### config.mk
export PLATFORM = ihp-sg13g2
export DESIGN_NAME = receive_control
export DESIGN_NICKNAME = d
export VERILOG_FILES = /design/src/rtl/spart_pkg.sv /design/src/rtl/rx_buffer.sv /design/src/rtl/receive_control.sv
export SDC_FILE = /design/constraint.sdc
export NUM_CORES = 1
export LEC_CHECK = 0
export BUFFER_PORTS_ARGS = -buffer_cell sg13g2_buf_1
export CAP_MARGIN = 10
export CORE_ASPECT_RATIO = 1.4
export CORE_UTILIZATION = 64
export CTS_CLUSTER_SIZE = 7
export DETAILED_ROUTE_END_ITERATION = 7
export PLACE_DENSITY = 0.83
export SYNTH_ARGS = -nofsm -noshare
export SYNTH_HDL_FRONTEND = slang
export SYNTH_SLANG_ARGS = --single-unit
export TNS_END_PERCENT = 30
### constraint.sdc
create_clock -name clk -period 3.05 [get_ports clk]
set_clock_uncertainty 0.05 [all_clocks]
set_input_delay 0.1525 -clock clk [delete_from_list [all_inputs] [get_ports clk]]
set_output_delay 0.1525 -clock clk [all_outputs]
set_load 0.01 [all_outputs]
### src/rtl/spart_pkg.sv
// rtl/spart_pkg.sv - shared SPART types and constants
package spart_pkg;

  typedef enum logic [1:0] {IDLE, START, DATA, STOP} rx_state_t;

  localparam int   DATA_BITS  = 8;
  localparam logic IDLE_LEVEL = 1'b1;

endpackage

### src/rtl/rx_buffer.sv
// rtl/rx_buffer.sv - receive byte FIFO with combinational head output
module rx_buffer #(
  parameter int DEPTH = 4,
  parameter int WIDTH = 8
) (
  input  logic             clk,
  input  logic             rst_n,
  input  logic             push,
  input  logic             pop,
  input  logic [WIDTH-1:0] din,
  output logic [WIDTH-1:0] dout,
  output logic             empty,
  output logic             full
);

  localparam int AW = $clog2(DEPTH);

  logic [WIDTH-1:0] mem_q [DEPTH];
  logic [AW-1:0]    wr_ptr_q, rd_ptr_q;
  logic [AW:0]      count_q;
  logic             do_push, do_pop;

  assign empty   = (count_q == '0);
  assign full    = (count_q == (AW+1)'(DEPTH));
  assign do_pop  = pop && !empty;
  // A pop in the same cycle frees the slot, so a full buffer still accepts the push.
  assign do_push = push && (!full || do_pop);
  assign dout    = empty ? '0 : mem_q[rd_ptr_q];

  always_ff @(posedge clk) begin
    if (do_push) mem_q[wr_ptr_q] <= din;
  end

  always_ff @(posedge clk or negedge rst_n) begin
    if (!rst_n) begin
      wr_ptr_q <= '0;
      rd_ptr_q <= '0;
      count_q  <= '0;
    end else begin
      if (do_push) wr_ptr_q <= wr_ptr_q + 1'b1;
      if (do_pop)  rd_ptr_q <= rd_ptr_q + 1'b1;
      case ({do_push, do_pop})
        2'b10:   count_q <= count_q + 1'b1;
        2'b01:   count_q <= count_q - 1'b1;
        default: count_q <= count_q;
      endcase
    end
  end

endmodule

### src/rtl/receive_control.sv
// rtl/receive_control.sv - SPART 8N1 receive deframer with byte buffer
module receive_control
  import spart_pkg::*;
#(
  parameter int DEPTH = 4,
  parameter int OSR   = 16
) (
  input  logic       clk,
  input  logic       rst_n,
  input  logic       baud_en,
  input  logic       rxd,
  input  logic       fifo_read,
  input  logic       clr_err,
  output logic [7:0] rx_data,
  output logic       rda,
  output logic       overrun,
  output logic       frame_err
);

  localparam int OSW = $clog2(OSR);
  localparam int BW  = $clog2(DATA_BITS);
  localparam logic [OSW-1:0] OS_MID   = OSW'(OSR/2 - 1);
  localparam logic [OSW-1:0] OS_END   = OSW'(OSR - 1);
  localparam logic [BW-1:0]  BIT_LAST = BW'(DATA_BITS - 1);

  rx_state_t            state_q, state_d;
  logic                 rx_meta_q, rx_sync_q, rx;
  logic [OSW-1:0]       os_cnt_q, os_cnt_d;
  logic [BW-1:0]        bit_cnt_q, bit_cnt_d;
  logic [DATA_BITS-1:0] shift_q, shift_d;
  logic                 stop_err_q, stop_err_d;
  logic                 overrun_q, frame_err_q;
  logic                 push_w, set_fe, set_ovr, buf_empty, buf_full;

  assign rx = rx_sync_q;

  always_ff @(posedge clk or negedge rst_n) begin
    if (!rst_n) state_q <= IDLE;
    else        state_q <= state_d;
  end

  always_comb begin
    state_d = state_q;
    case (state_q)
      IDLE:  if (rx != IDLE_LEVEL) state_d = START;
      START: if (baud_en && os_cnt_q == OS_MID) state_d = (rx == IDLE_LEVEL) ? IDLE : DATA;
      DATA:  if (baud_en && os_cnt_q == OS_END && bit_cnt_q == BIT_LAST) state_d = STOP;
      STOP: begin
        // After a bad stop bit, hold here until the line is released.
        if (stop_err_q) begin
          if (rx == IDLE_LEVEL) state_d = IDLE;
        end else if (baud_en && os_cnt_q == OS_END && rx == IDLE_LEVEL) begin
          state_d = IDLE;
        end
      end
      default: state_d = IDLE;
    endcase
  end

  always_comb begin
    os_cnt_d   = os_cnt_q;
    bit_cnt_d  = bit_cnt_q;
    shift_d    = shift_q;
    stop_err_d = stop_err_q;
    push_w     = 1'b0;
    set_fe     = 1'b0;
    case (state_q)
      IDLE: begin
        os_cnt_d   = '0;
        bit_cnt_d  = '0;
        stop_err_d = 1'b0;
      end
      START: if (baud_en) os_cnt_d = (os_cnt_q == OS_MID) ? '0 : os_cnt_q + 1'b1;
      DATA: if (baud_en) begin
        if (os_cnt_q == OS_END) begin
          os_cnt_d  = '0;
          shift_d   = {rx, shift_q[DATA_BITS-1:1]};
          bit_cnt_d = bit_cnt_q + 1'b1;
        end else begin
          os_cnt_d = os_cnt_q + 1'b1;
        end
      end
      STOP: if (baud_en && !stop_err_q) begin
        if (os_cnt_q == OS_END) begin
          os_cnt_d = '0;
          if (rx == IDLE_LEVEL) begin
            push_w = 1'b1;
          end else begin
            set_fe     = 1'b1;
            stop_err_d = 1'b1;
          end
        end else begin
          os_cnt_d = os_cnt_q + 1'b1;
        end
      end
      default: os_cnt_d = '0;
    endcase
  end

  assign set_ovr = push_w && buf_full && !fifo_read;

  always_ff @(posedge clk or negedge rst_n) begin
    if (!rst_n) begin
      rx_meta_q   <= IDLE_LEVEL;
      rx_sync_q   <= IDLE_LEVEL;
      os_cnt_q    <= '0;
      bit_cnt_q   <= '0;
      shift_q     <= '0;
      stop_err_q  <= 1'b0;
      overrun_q   <= 1'b0;
      frame_err_q <= 1'b0;
    end else begin
      rx_meta_q   <= rxd;
      rx_sync_q   <= rx_meta_q;
      os_cnt_q    <= os_cnt_d;
      bit_cnt_q   <= bit_cnt_d;
      shift_q     <= shift_d;
      stop_err_q  <= stop_err_d;
      overrun_q   <= set_ovr ? 1'b1 : (clr_err ? 1'b0 : overrun_q);
      frame_err_q <= set_fe  ? 1'b1 : (clr_err ? 1'b0 : frame_err_q);
    end
  end

  rx_buffer #(.DEPTH(DEPTH), .WIDTH(DATA_BITS)) u_rx_buffer (
    .clk   (clk),
    .rst_n (rst_n),
    .push  (push_w),
    .pop   (fifo_read),
    .din   (shift_q),
    .dout  (rx_data),
    .empty (buf_empty),
    .full  (buf_full)
  );

  assign rda       = !buf_empty;
  assign overrun   = overrun_q;
  assign frame_err = frame_err_q;

endmodule

-- Word-level counts from Yosys, hierarchy flattened
Memory sizes are Yosys's and may differ from the RTL's.
Cells that the tools add are included.
- register bits after elaboration: 29
- memories: 1
- RAM bits: 32
- word-level logic and storage cells: 101
- input bits: 6
- output and inout bits: 11
- reduce and logical (&&, ||, !) cells: 26
- mux-type cells: 36
- $add $sub $neg: 6
- equality and inequality tests: 20
- memory list (name ; depth ; width ; read ports ; clocked after memory_dff ; wr ports ; RTL line ; source):
    u_rx_buffer.mem_q ; 4 ; 8 ; 1 ; 0 ; 1 ; rx_buffer.sv:18 ; logic [WIDTH-1:0] mem_q [DEPTH];
- operators with widths (operator ; number):
    $mux W4 ; 5
    $ne A2 B2 Y1 const B ; 9
    $mux W1 ; 16
    $pmux W4 S4 ; 1
    $mux W2 ; 7
    $pmux W3 S2 ; 2
    $reduce_bool A2 Y1 ; 5
    $logic_and A1 B1 Y1 ; 9
    $reduce_and A3 Y1 ; 3
    $mux W8 ; 1
    $pmux W2 S4 ; 1
    $add A3 B1 Y3 const B ; 2
    $eq A2 B2 Y1 const B ; 3
    $eq A3 B3 Y1 const B ; 2
    $mux W3 ; 2
    $ne A3 B3 Y1 const B ; 2
    $reduce_and A5 Y1 ; 1
    $add A2 B1 Y2 const B ; 2
    $add A4 B1 Y4 const B ; 1
    $eq A2 B1 Y1 const B ; 2
    $eq A4 B3 Y1 const B ; 1
    $eq A4 B4 Y1 const B ; 1
    $logic_not A1 Y1 ; 4
    $reduce_and A4 Y1 ; 1
    other kinds (5) ; 5

-- Longest topological paths before layout
Gate-level depths: netlist of run 1.
- word-level depth: 7
- depth in mapped cells: 7
- depth with buffers taken out: 5

-- By module
Synthesis of run 1 repeated with hierarchy kept, for this count alone.
- cells, all modules: 237
- area total of the unflattened synthesis: 5317.9 um2
- modules (own cells, without submodules) (module ; cells each ; instances ; seq. area each (um2) ; area each (um2)):
    rx_buffer ; 135 ; 1 ; 1910.6 ; 3400.1
    receive_control ; 102 ; 1 ; 1077.8 ; 1917.8

-- Worst setup path before layout of run 1
OpenSTA, ideal clock, no wires.
- path type: reg-to-reg
- from: register os_cnt_q[0]
- to: memory u_rx_buffer.mem_q[0][1]
- stages on the path, launching flop included: 8
- arrival: 1156 ps
- buffers on the path: 2
- slack: 1722 ps
- data required time: 2878 ps
- period minus slack after synthesis: 1328 ps
- setup time: 122 ps
- cells stage by stage: dfrbpq_1 > nand3_1 > buf_4 > nor4_2 > buf_8 > nand2_2 > nor3_2 > mux2_1
- cells in the longest elaborated chain, start to end: 7
- RTL lines (item ; RTL line ; source):
    from (decl) ; receive_control.sv:28 ; logic [OSW-1:0] os_cnt_q, os_cnt_d;
    from (signal assigned) ; receive_control.sv:115 ; os_cnt_q <= os_cnt_d;
    $eq A4 B4 Y1 ; receive_control.sv:84 ; if (os_cnt_q == OS_END) begin
    $mux W1 ; receive_control.sv:84 ;
    $mux W1 ; receive_control.sv:83 ; STOP: if (baud_en && !stop_err_q) begin
    $mux W1 ; receive_control.sv:67 ; case (state_q)
    $logic_and A1 B1 Y1 ; rx_buffer.sv:27 ; assign do_push = push && (!full || do_pop);
    $mux W1 ; rx_buffer.sv:31 ; if (do_push) mem_q[wr_ptr_q] <= din;
    $mux W1 (implied by the code) ; rx_buffer.sv:31 ;
    to (decl) ; rx_buffer.sv:18 ;
Every way passes these cells.

-- Worst setup path in the final report of run 1
- from: input port baud_en
- to: memory u_rx_buffer.mem_q[2][1]
- cells in the longest elaborated chain, start to end: 6
- RTL lines (item ; RTL line ; source):
    from (decl) ; receive_control.sv:10 ; input logic baud_en,
    $logic_and A1 B1 Y1 ; receive_control.sv:83 ;
    $mux W1 ; receive_control.sv:83 ;
    $mux W1 ; receive_control.sv:67 ;
    $logic_and A1 B1 Y1 ; rx_buffer.sv:27 ;
    $mux W1 ; rx_buffer.sv:31 ;
    $mux W1 (implied by the code) ; rx_buffer.sv:31 ;
Every way passes these cells.

==> results.py, run 1 <==
metrics = {
    "timing": {
        "setup_tns_ns": 0,
        "period_needed_ns": 1.80,
        "rsz0062_at_grt": "false",
        "drv_fanout": 1,
        "max_freq_ghz": 0.555,
        "worst_slack_ns": 1.25,
        "slew_viol_final": 0,
        "hold_viol": 0,
        "tightest_slew_ns": 0.484,
        "relSlewSlack_pct": 80.7,
        "finalSetupViolations": 0,
        "finalCritPeriodShare_pct": 59.1,
    },
    "clocking": {
        "cts.sinks": 61,
        "clock_path_buffers": 2,
        "clk_latency_ns": 0.32,
        "clockRootBuffer": "buf_4",
        "cts_tree": "built",
        "htreeDepth": 4,
        "numCtsBuffers": 17,
        "clkSlewWorstSetupHoldPaths_ns": 0.03,
        "post_cts_resized": 0,
    },
    "power_and_ir_drop": {
        "ir_worst_vdd_mv": 2.27,
        "pwr_density_cell_nw_per_um2": 329,
        "p_leak_nw": 146,
    },
    "logic_synthesis": {
        "avgSynthCellArea_sq_um": 22.1,
        "ys.flop_type": "dfrbpq_1",
        "yosys.cell_types.count": 30,
        "syn_area_sq_um": 5250,
        "ys_seq_area_share_pct": 56.9,
        "synth_warnings": 1,
        "ys_ff_latch": 61,
        "netlist_instances": 238,
    },
    "finish": {
        "drive_above_1_share_pct": 6.41,
        "nets": 317,
        "syn_to_final_growth_pct": 15.1,
        "final_util_pct": 77.6,
        "n_antenna_cell": 0,
    },
    "run_status": {
        "status": "finished, violations left",
        "violations": "fanout limit",
    },
    "global_routing": {
        "grt_use_total_pct": 7.37,
        "grt_antenna_before_repair": 0,
        "grt_pass1_wl_um": 12400,
        "grt_overflow": 0,
        "grt_max_degree": 17,
        "grt_pass1_vias": 1960,
    },
    "placed_design": {
        "gp_congestion": 0.460,
        "dp_hpwl_um": 5480,
        "pre_cts_ws_ns": 1.28,
        "portBuffers": 16,
    },
    "floorplanning": {
        "taps": 0,
        "ios": 17,
        "die_w_um": 112,
        "core_sq_um": 7790,
        "initial_core_util_pct": 67.5,
        "dieArea_sq_um": 15900,
        "rows": 27,
        "die_y_um": 142,
    },
    "detailed_routing": {
        "drtPass1Iterations": 4,
        "wirelength_um": 7560,
        "drt_iter0_drc": 101,
        "dr_wl_metal3_um": 2850,
        "wl_metal4_um": 260,
        "num_vias": 1870,
        "wl_per_cell_um": 24.2,
        "drc_errors": 0,
        "vias_per_cell": 5.99,
        "wl_metal2_um": 4450,
        "ant_nets": 0,
    },
    "flow_run": {
        "maxCapViolCount": 0,
    },
    "critical_path": {
        "cp.arrival_ns": 1.96,
        "cp-startpoint": "baud_en",
        "path_class": "in2reg",
        "r2r_start": "os_cnt_q[0]",
        "endpoint_kind": "register",
        "critPathMaxFanout": 8,
        "crit_required_ns": 3.20,
        "start_kind": "input port",
    },
    "hold_path": {
        "hold_path_class": "in2reg",
        "hold_path_startpoint": "fifo_read",
    },
}
[critical path, stage by stage]
cell and delay (ns):
dlygate4sd3_1 0.34, buf_1 0.10, nand3_1 0.27, nor4_2 0.25, and2_1 0.19, nand3_1 0.43, mux2_1 0.23
[worst paths after layout]
kind / slack, ns / to / cells after the start
max: 1.25 / u_rx_buffer.mem_q[2][1] / 7
min reg2reg: 0.14 / rx / 0
min in group asynchronous: 0.36 / bit_cnt_q[1] / 2
max in group asynchronous: 1.92 / frame_err / 5
max reg2reg: 1.31 / u_rx_buffer.mem_q[2][1] / 5
min: 0.02 / u_rx_buffer.rd_ptr_q[0] / 3
[where the power goes]
part           internal, mW  switching [mW]
clock                 0.397           0.214
combinational        0.0914          0.0887
sequential             1.16          0.0356
[sequential cells by signal, summed over array words and instances (netlist names)]
register / count
u_rx_buffer.rd_ptr_q: 2
bit_cnt_q: 3
rx: 1
frame_err: 1
u_rx_buffer.count_q: 3
state_q: 2
u_rx_buffer.mem_q: 32
shift_q: 8
os_cnt_q: 4
rx_meta_q: 1
overrun: 1
u_rx_buffer.wr_ptr_q: 2
stop_err_q: 1
[cells by family after synthesis]
group | Yosys count | synth area share [%]
other cells | 1 | 0.138
simple gates | 68 | 11.9
xor+xnor | 5 | 1.38
flops | 61 | 56.9
mux | 50 | 20.3
compound gates | 30 | 5.73
buf+inv | 23 | 3.66
[cells in the mapped netlist (5+ instances only)]
| master | instances | share of area, % |
|---|---|---|
| buf_1 | 6 | 0.83 |
| a21oi_1 | 12 | 2.1 |
| mux2_1 | 42 | 15 |
| dfrbpq_1 | 61 | 57 |
| nor3_1 | 7 | 1.2 |
| and2_1 | 6 | 1.0 |
| mux4_1 | 8 | 5.8 |
| o21ai_1 | 9 | 1.6 |
| nor2_1 | 6 | 0.83 |
| inv_1 | 11 | 1.1 |
| nor2b_1 | 16 | 2.8 |
| a22oi_1 | 5 | 1.0 |
| xnor2_1 | 5 | 1.4 |
| nand2_1 | 12 | 1.7 |
| nand3_1 | 7 | 1.2 |
[routing by layer]
metal | vias up | part of all wire, % | global-route usage [%]
Metal1 | 1020 | - | -
Metal2 | 808 | 59 | 20.8
Metal3 | 40 | 38 | 10.1
Metal4 | 2 | 3.4 | 0
Metal5 | - | 0.066 | 0
[timing repair]
action	4_1_cts	5_1_grt
setup buffers	0	0
endpoints found under the hold margin	6	0
endpoints found under the setup margin	0	0
hold buffers	4	0
[metrics by stage]
stage          total power [mW]  std cells  instance area [sq um]  hold WS [ns]
2_1_floorplan              1.35        269                   5480         0.134
3_3_place_gp               1.37        288                   5570         0.136
3_5_place_dp               1.38        288                   5570         0.136
4_1_cts                    1.99        312                   6050       0.00798
5_1_grt                    2.05        312                   6050        0.0129
6_report                   1.99        312                   6050        0.0245
[cell type report]
class,instances,area [sq um]
clock buffers,17,392
flip-flops and latches,61,2990
inverters,11,59.9
repair buffers,35,290
clock inverters,3,16.3
multi-input cells,153,2070
fillers,312,1740
tie cells,32,232
[placed cells by master (no fill, tap or decap)]
master	Yosys	routed
nor2b_1	16	16
a21oi_1	12	12
nor4_1	1	1
buf_4	1	1
nand2_2	1	1
or2_1	3	3
buf_8	2	16
a21o_1	1	1
mux4_1	8	8
inv_1	11	14
mux2_1	42	42
xnor2_1	5	5
nand2b_1	1	1
nor4_2	1	1
and2_1	6	6
and3_1	1	1
a22oi_1	5	5
nor3_1	7	7
o21ai_1	9	9
buf_1	6	31
nor3_2	1	1
nor2_1	6	6
nand4_1	2	2
nand3b_1	3	3
nand2_1	12	12
a221oi_1	3	3
dfrbpq_1	61	61
nand3_1	7	7
dlygate4sd3_1	0	4
tiehi	1	32
Note: power is estimated with default switching activity, not from simulation.
==> run 2: changes to the inputs <==
- CORE_UTILIZATION: 64 -> 54
- PLACE_DENSITY: 0.83 -> 0.74
- clock period: 3.05 -> 1.44 ns (I/O delays scaled with it)
==> run 2 against run 1 <==
The flow still finishes with violations (fanout limit). Register-to-register slack got worse by 1.2 ns. Critical path type is now reg2out. Total power is 110% higher. Global-route usage fell by 0.97 points. Sequential cell count unchanged. Hold slack better by 0.12 ns. Combinational power is 120% higher. Largest power group unchanged. Via count shrank 2.1%.
==> results.py, run 2 (same netlist as run 1, synthesis figures left out) <==
metrics = {
    "run_status": {
        "status": "finished, violations left",
        "violations": "fanout limit",
    },
    "finish": {
        "final_cell_mix": "61 x dfrbpq_1, 42 x mux2_1, 32 x buf_1, 32 x tiehi",
        "fillers": 454,
        "nets": 325,
        "n_antenna_cell": 0,
        "largest_register_ffs": 32,
        "reg_top3": "u_rx_buffer.mem_q: 32 flops, shift_q: 8 flops, os_cnt_q: 4 flops",
        "regMostFlops": "u_rx_buffer.mem_q",
        "syn_to_final_growth_pct": 16.5,
        "regArea_sq_um": 2990,
        "multi_input_area_sq_um": 2070,
        "drive_above_1_share_pct": 8.13,
        "final_util_pct": 65.0,
        "stdcell_count": 320,
        "final_common_cell": "dfrbpq_1",
        "postLayoutCellArea_sq_um": 6120,
    },
    "detailed_routing": {
        "drt_iter0_drc": 81,
        "ant_nets": 0,
        "num_vias": 1831,
        "vias_per_cell": 5.72,
        "drtPass1Iterations": 4,
        "drc_errors": 0,
        "wl_per_cell_um": 23.0,
        "wirelength_um": 7370,
    },
    "placed_design": {
        "dp_hpwl_um": 5470,
        "portBuffers": 16,
        "dp.cells": 294,
        "pre_cts_ws_ns": 0.122,
        "dpl-instance-area_sq_um": 5630,
        "gp_congestion": 0.472,
    },
    "timing": {
        "setup_tns_ns": 0,
        "finalCritPeriodShare_pct": 93.0,
        "max_freq_ghz": 0.746,
        "relSlewSlack_pct": 89.7,
        "tightest_slew_ns": 0.259,
        "slew_viol_final": 0,
        "hold_viol": 0,
        "drv_fanout": 1,
        "worst_slack_ns": 0.100,
        "finalSetupViolations": 0,
        "rsz0062_at_grt": "false",
        "period_needed_ns": 1.34,
    },
    "power_and_ir_drop": {
        "p_leak_nw": 240,
        "pwr_density_cell_nw_per_um2": 690,
        "ir_worst_vdd_mv": 5.87,
    },
    "critical_path": {
        "start_kind": "register",
        "cp.arrival_ns": 1.22,
        "path_class": "reg2out",
        "crit_required_ns": 1.32,
        "r2r_start": "state_q[0]",
        "critPathMaxFanout": 8,
        "endpoint_kind": "output pin",
        "rr_worst_depth": 7,
        "reg2reg_to": "u_rx_buffer.count_q[0]",
        "r2r_slack_ns": 0.13,
    },
    "floorplanning": {
        "rows": 30,
        "initial_core_util_pct": 55.8,
        "die_y_um": 152,
        "taps": 0,
        "core_sq_um": 9420,
        "die_w_um": 118,
        "ios": 17,
        "dieArea_sq_um": 18000,
    },
    "clocking": {
        "clk_latency_ns": 0.33,
        "clock_path_buffers": 2,
        "numCtsBuffers": 17,
        "clkSlewWorstSetupHoldPaths_ns": 0.03,
        "htreeDepth": 4,
        "cts_tree": "built",
        "cts.sinks": 61,
        "clockRootBuffer": "buf_4",
    },
    "global_routing": {
        "grt_pass1_vias": 1993,
        "grt_antenna_before_repair": 0,
        "grt_use_total_pct": 6.40,
        "grt_overflow": 0,
        "grt_max_degree": 17,
        "grt_pass1_wl_um": 12600,
    },
    "flow_run": {
        "maxCapViolCount": 0,
    },
    "hold_path": {
        "hold_path_class": "reg2reg",
        "min_path_cells": 0,
        "min_to": "rx",
        "hold_path_startpoint": "rx_meta_q",
    },
}
-- run 2: power breakdown --
part           switching (mW)  internal, mW
Sequential             0.0658          2.46
Clock                   0.467         0.841
Combinational           0.198         0.199
Total                   0.731          3.50
-- run 2: final cells by class --
class / count / area share [%]
clock buffer: 17 / 6.40
clock inverter: 3 / 0.267
inverter: 11 / 0.978
multi-input combinational: 153 / 33.7
sequential: 61 / 48.8
tie: 32 / 3.79
timing repair buffer: 43 / 6.01
-- run 2: layer usage --
layer,up-vias,GRT usage [%],wire length (um)
Metal5,-,0,0
Metal4,0,0,117
Metal1,1031,-,-
Metal2,780,17.9,4360
Metal3,20,8.73,2890
-- run 2: what timing repair did --
item / in CTS / in global routing
hold buffers: 5 / 0
setup buffers: 0 / 1
resized for setup: 0 / 0
endpoints found under the setup margin: 0 / 14
hold endpoints to repair: 8 / 0
-- run 2: critical path, cell delays in order (launching register included) --
cell and delay (ns):
dfrbpq_1 0.20, buf_2 0.23, mux4_1 0.28, nor2b_1 0.08, buf_1 0.10
-- run 2: worst max-delay path by stage --
stage | start | to | slack, ns | cells past startpoint
global placement | os_cnt_q[0] | u_rx_buffer.mem_q[2][7] | 0.17 | 6
floorplan | os_cnt_q[0] | u_rx_buffer.mem_q[0][1] | 0.11 | 7
CTS | u_rx_buffer.rd_ptr_q[0] | rx_data[4] | 0.06 | 4
detailed placement | os_cnt_q[0] | u_rx_buffer.mem_q[3][6] | 0.12 | 6
finish | u_rx_buffer.rd_ptr_q[0] | rx_data[4] | 0.10 | 4
global route | u_rx_buffer.rd_ptr_q[0] | rx_data[4] | 0.009 | 4
-- run 2: per-stage QoR --
step	hold WS, ns	power, mW
global route	0.147	4.39
floorplan	0.0728	2.85
CTS	0.152	4.26
finish	0.149	4.23
global placement	0.131	2.92
detailed placement	0.136	2.93
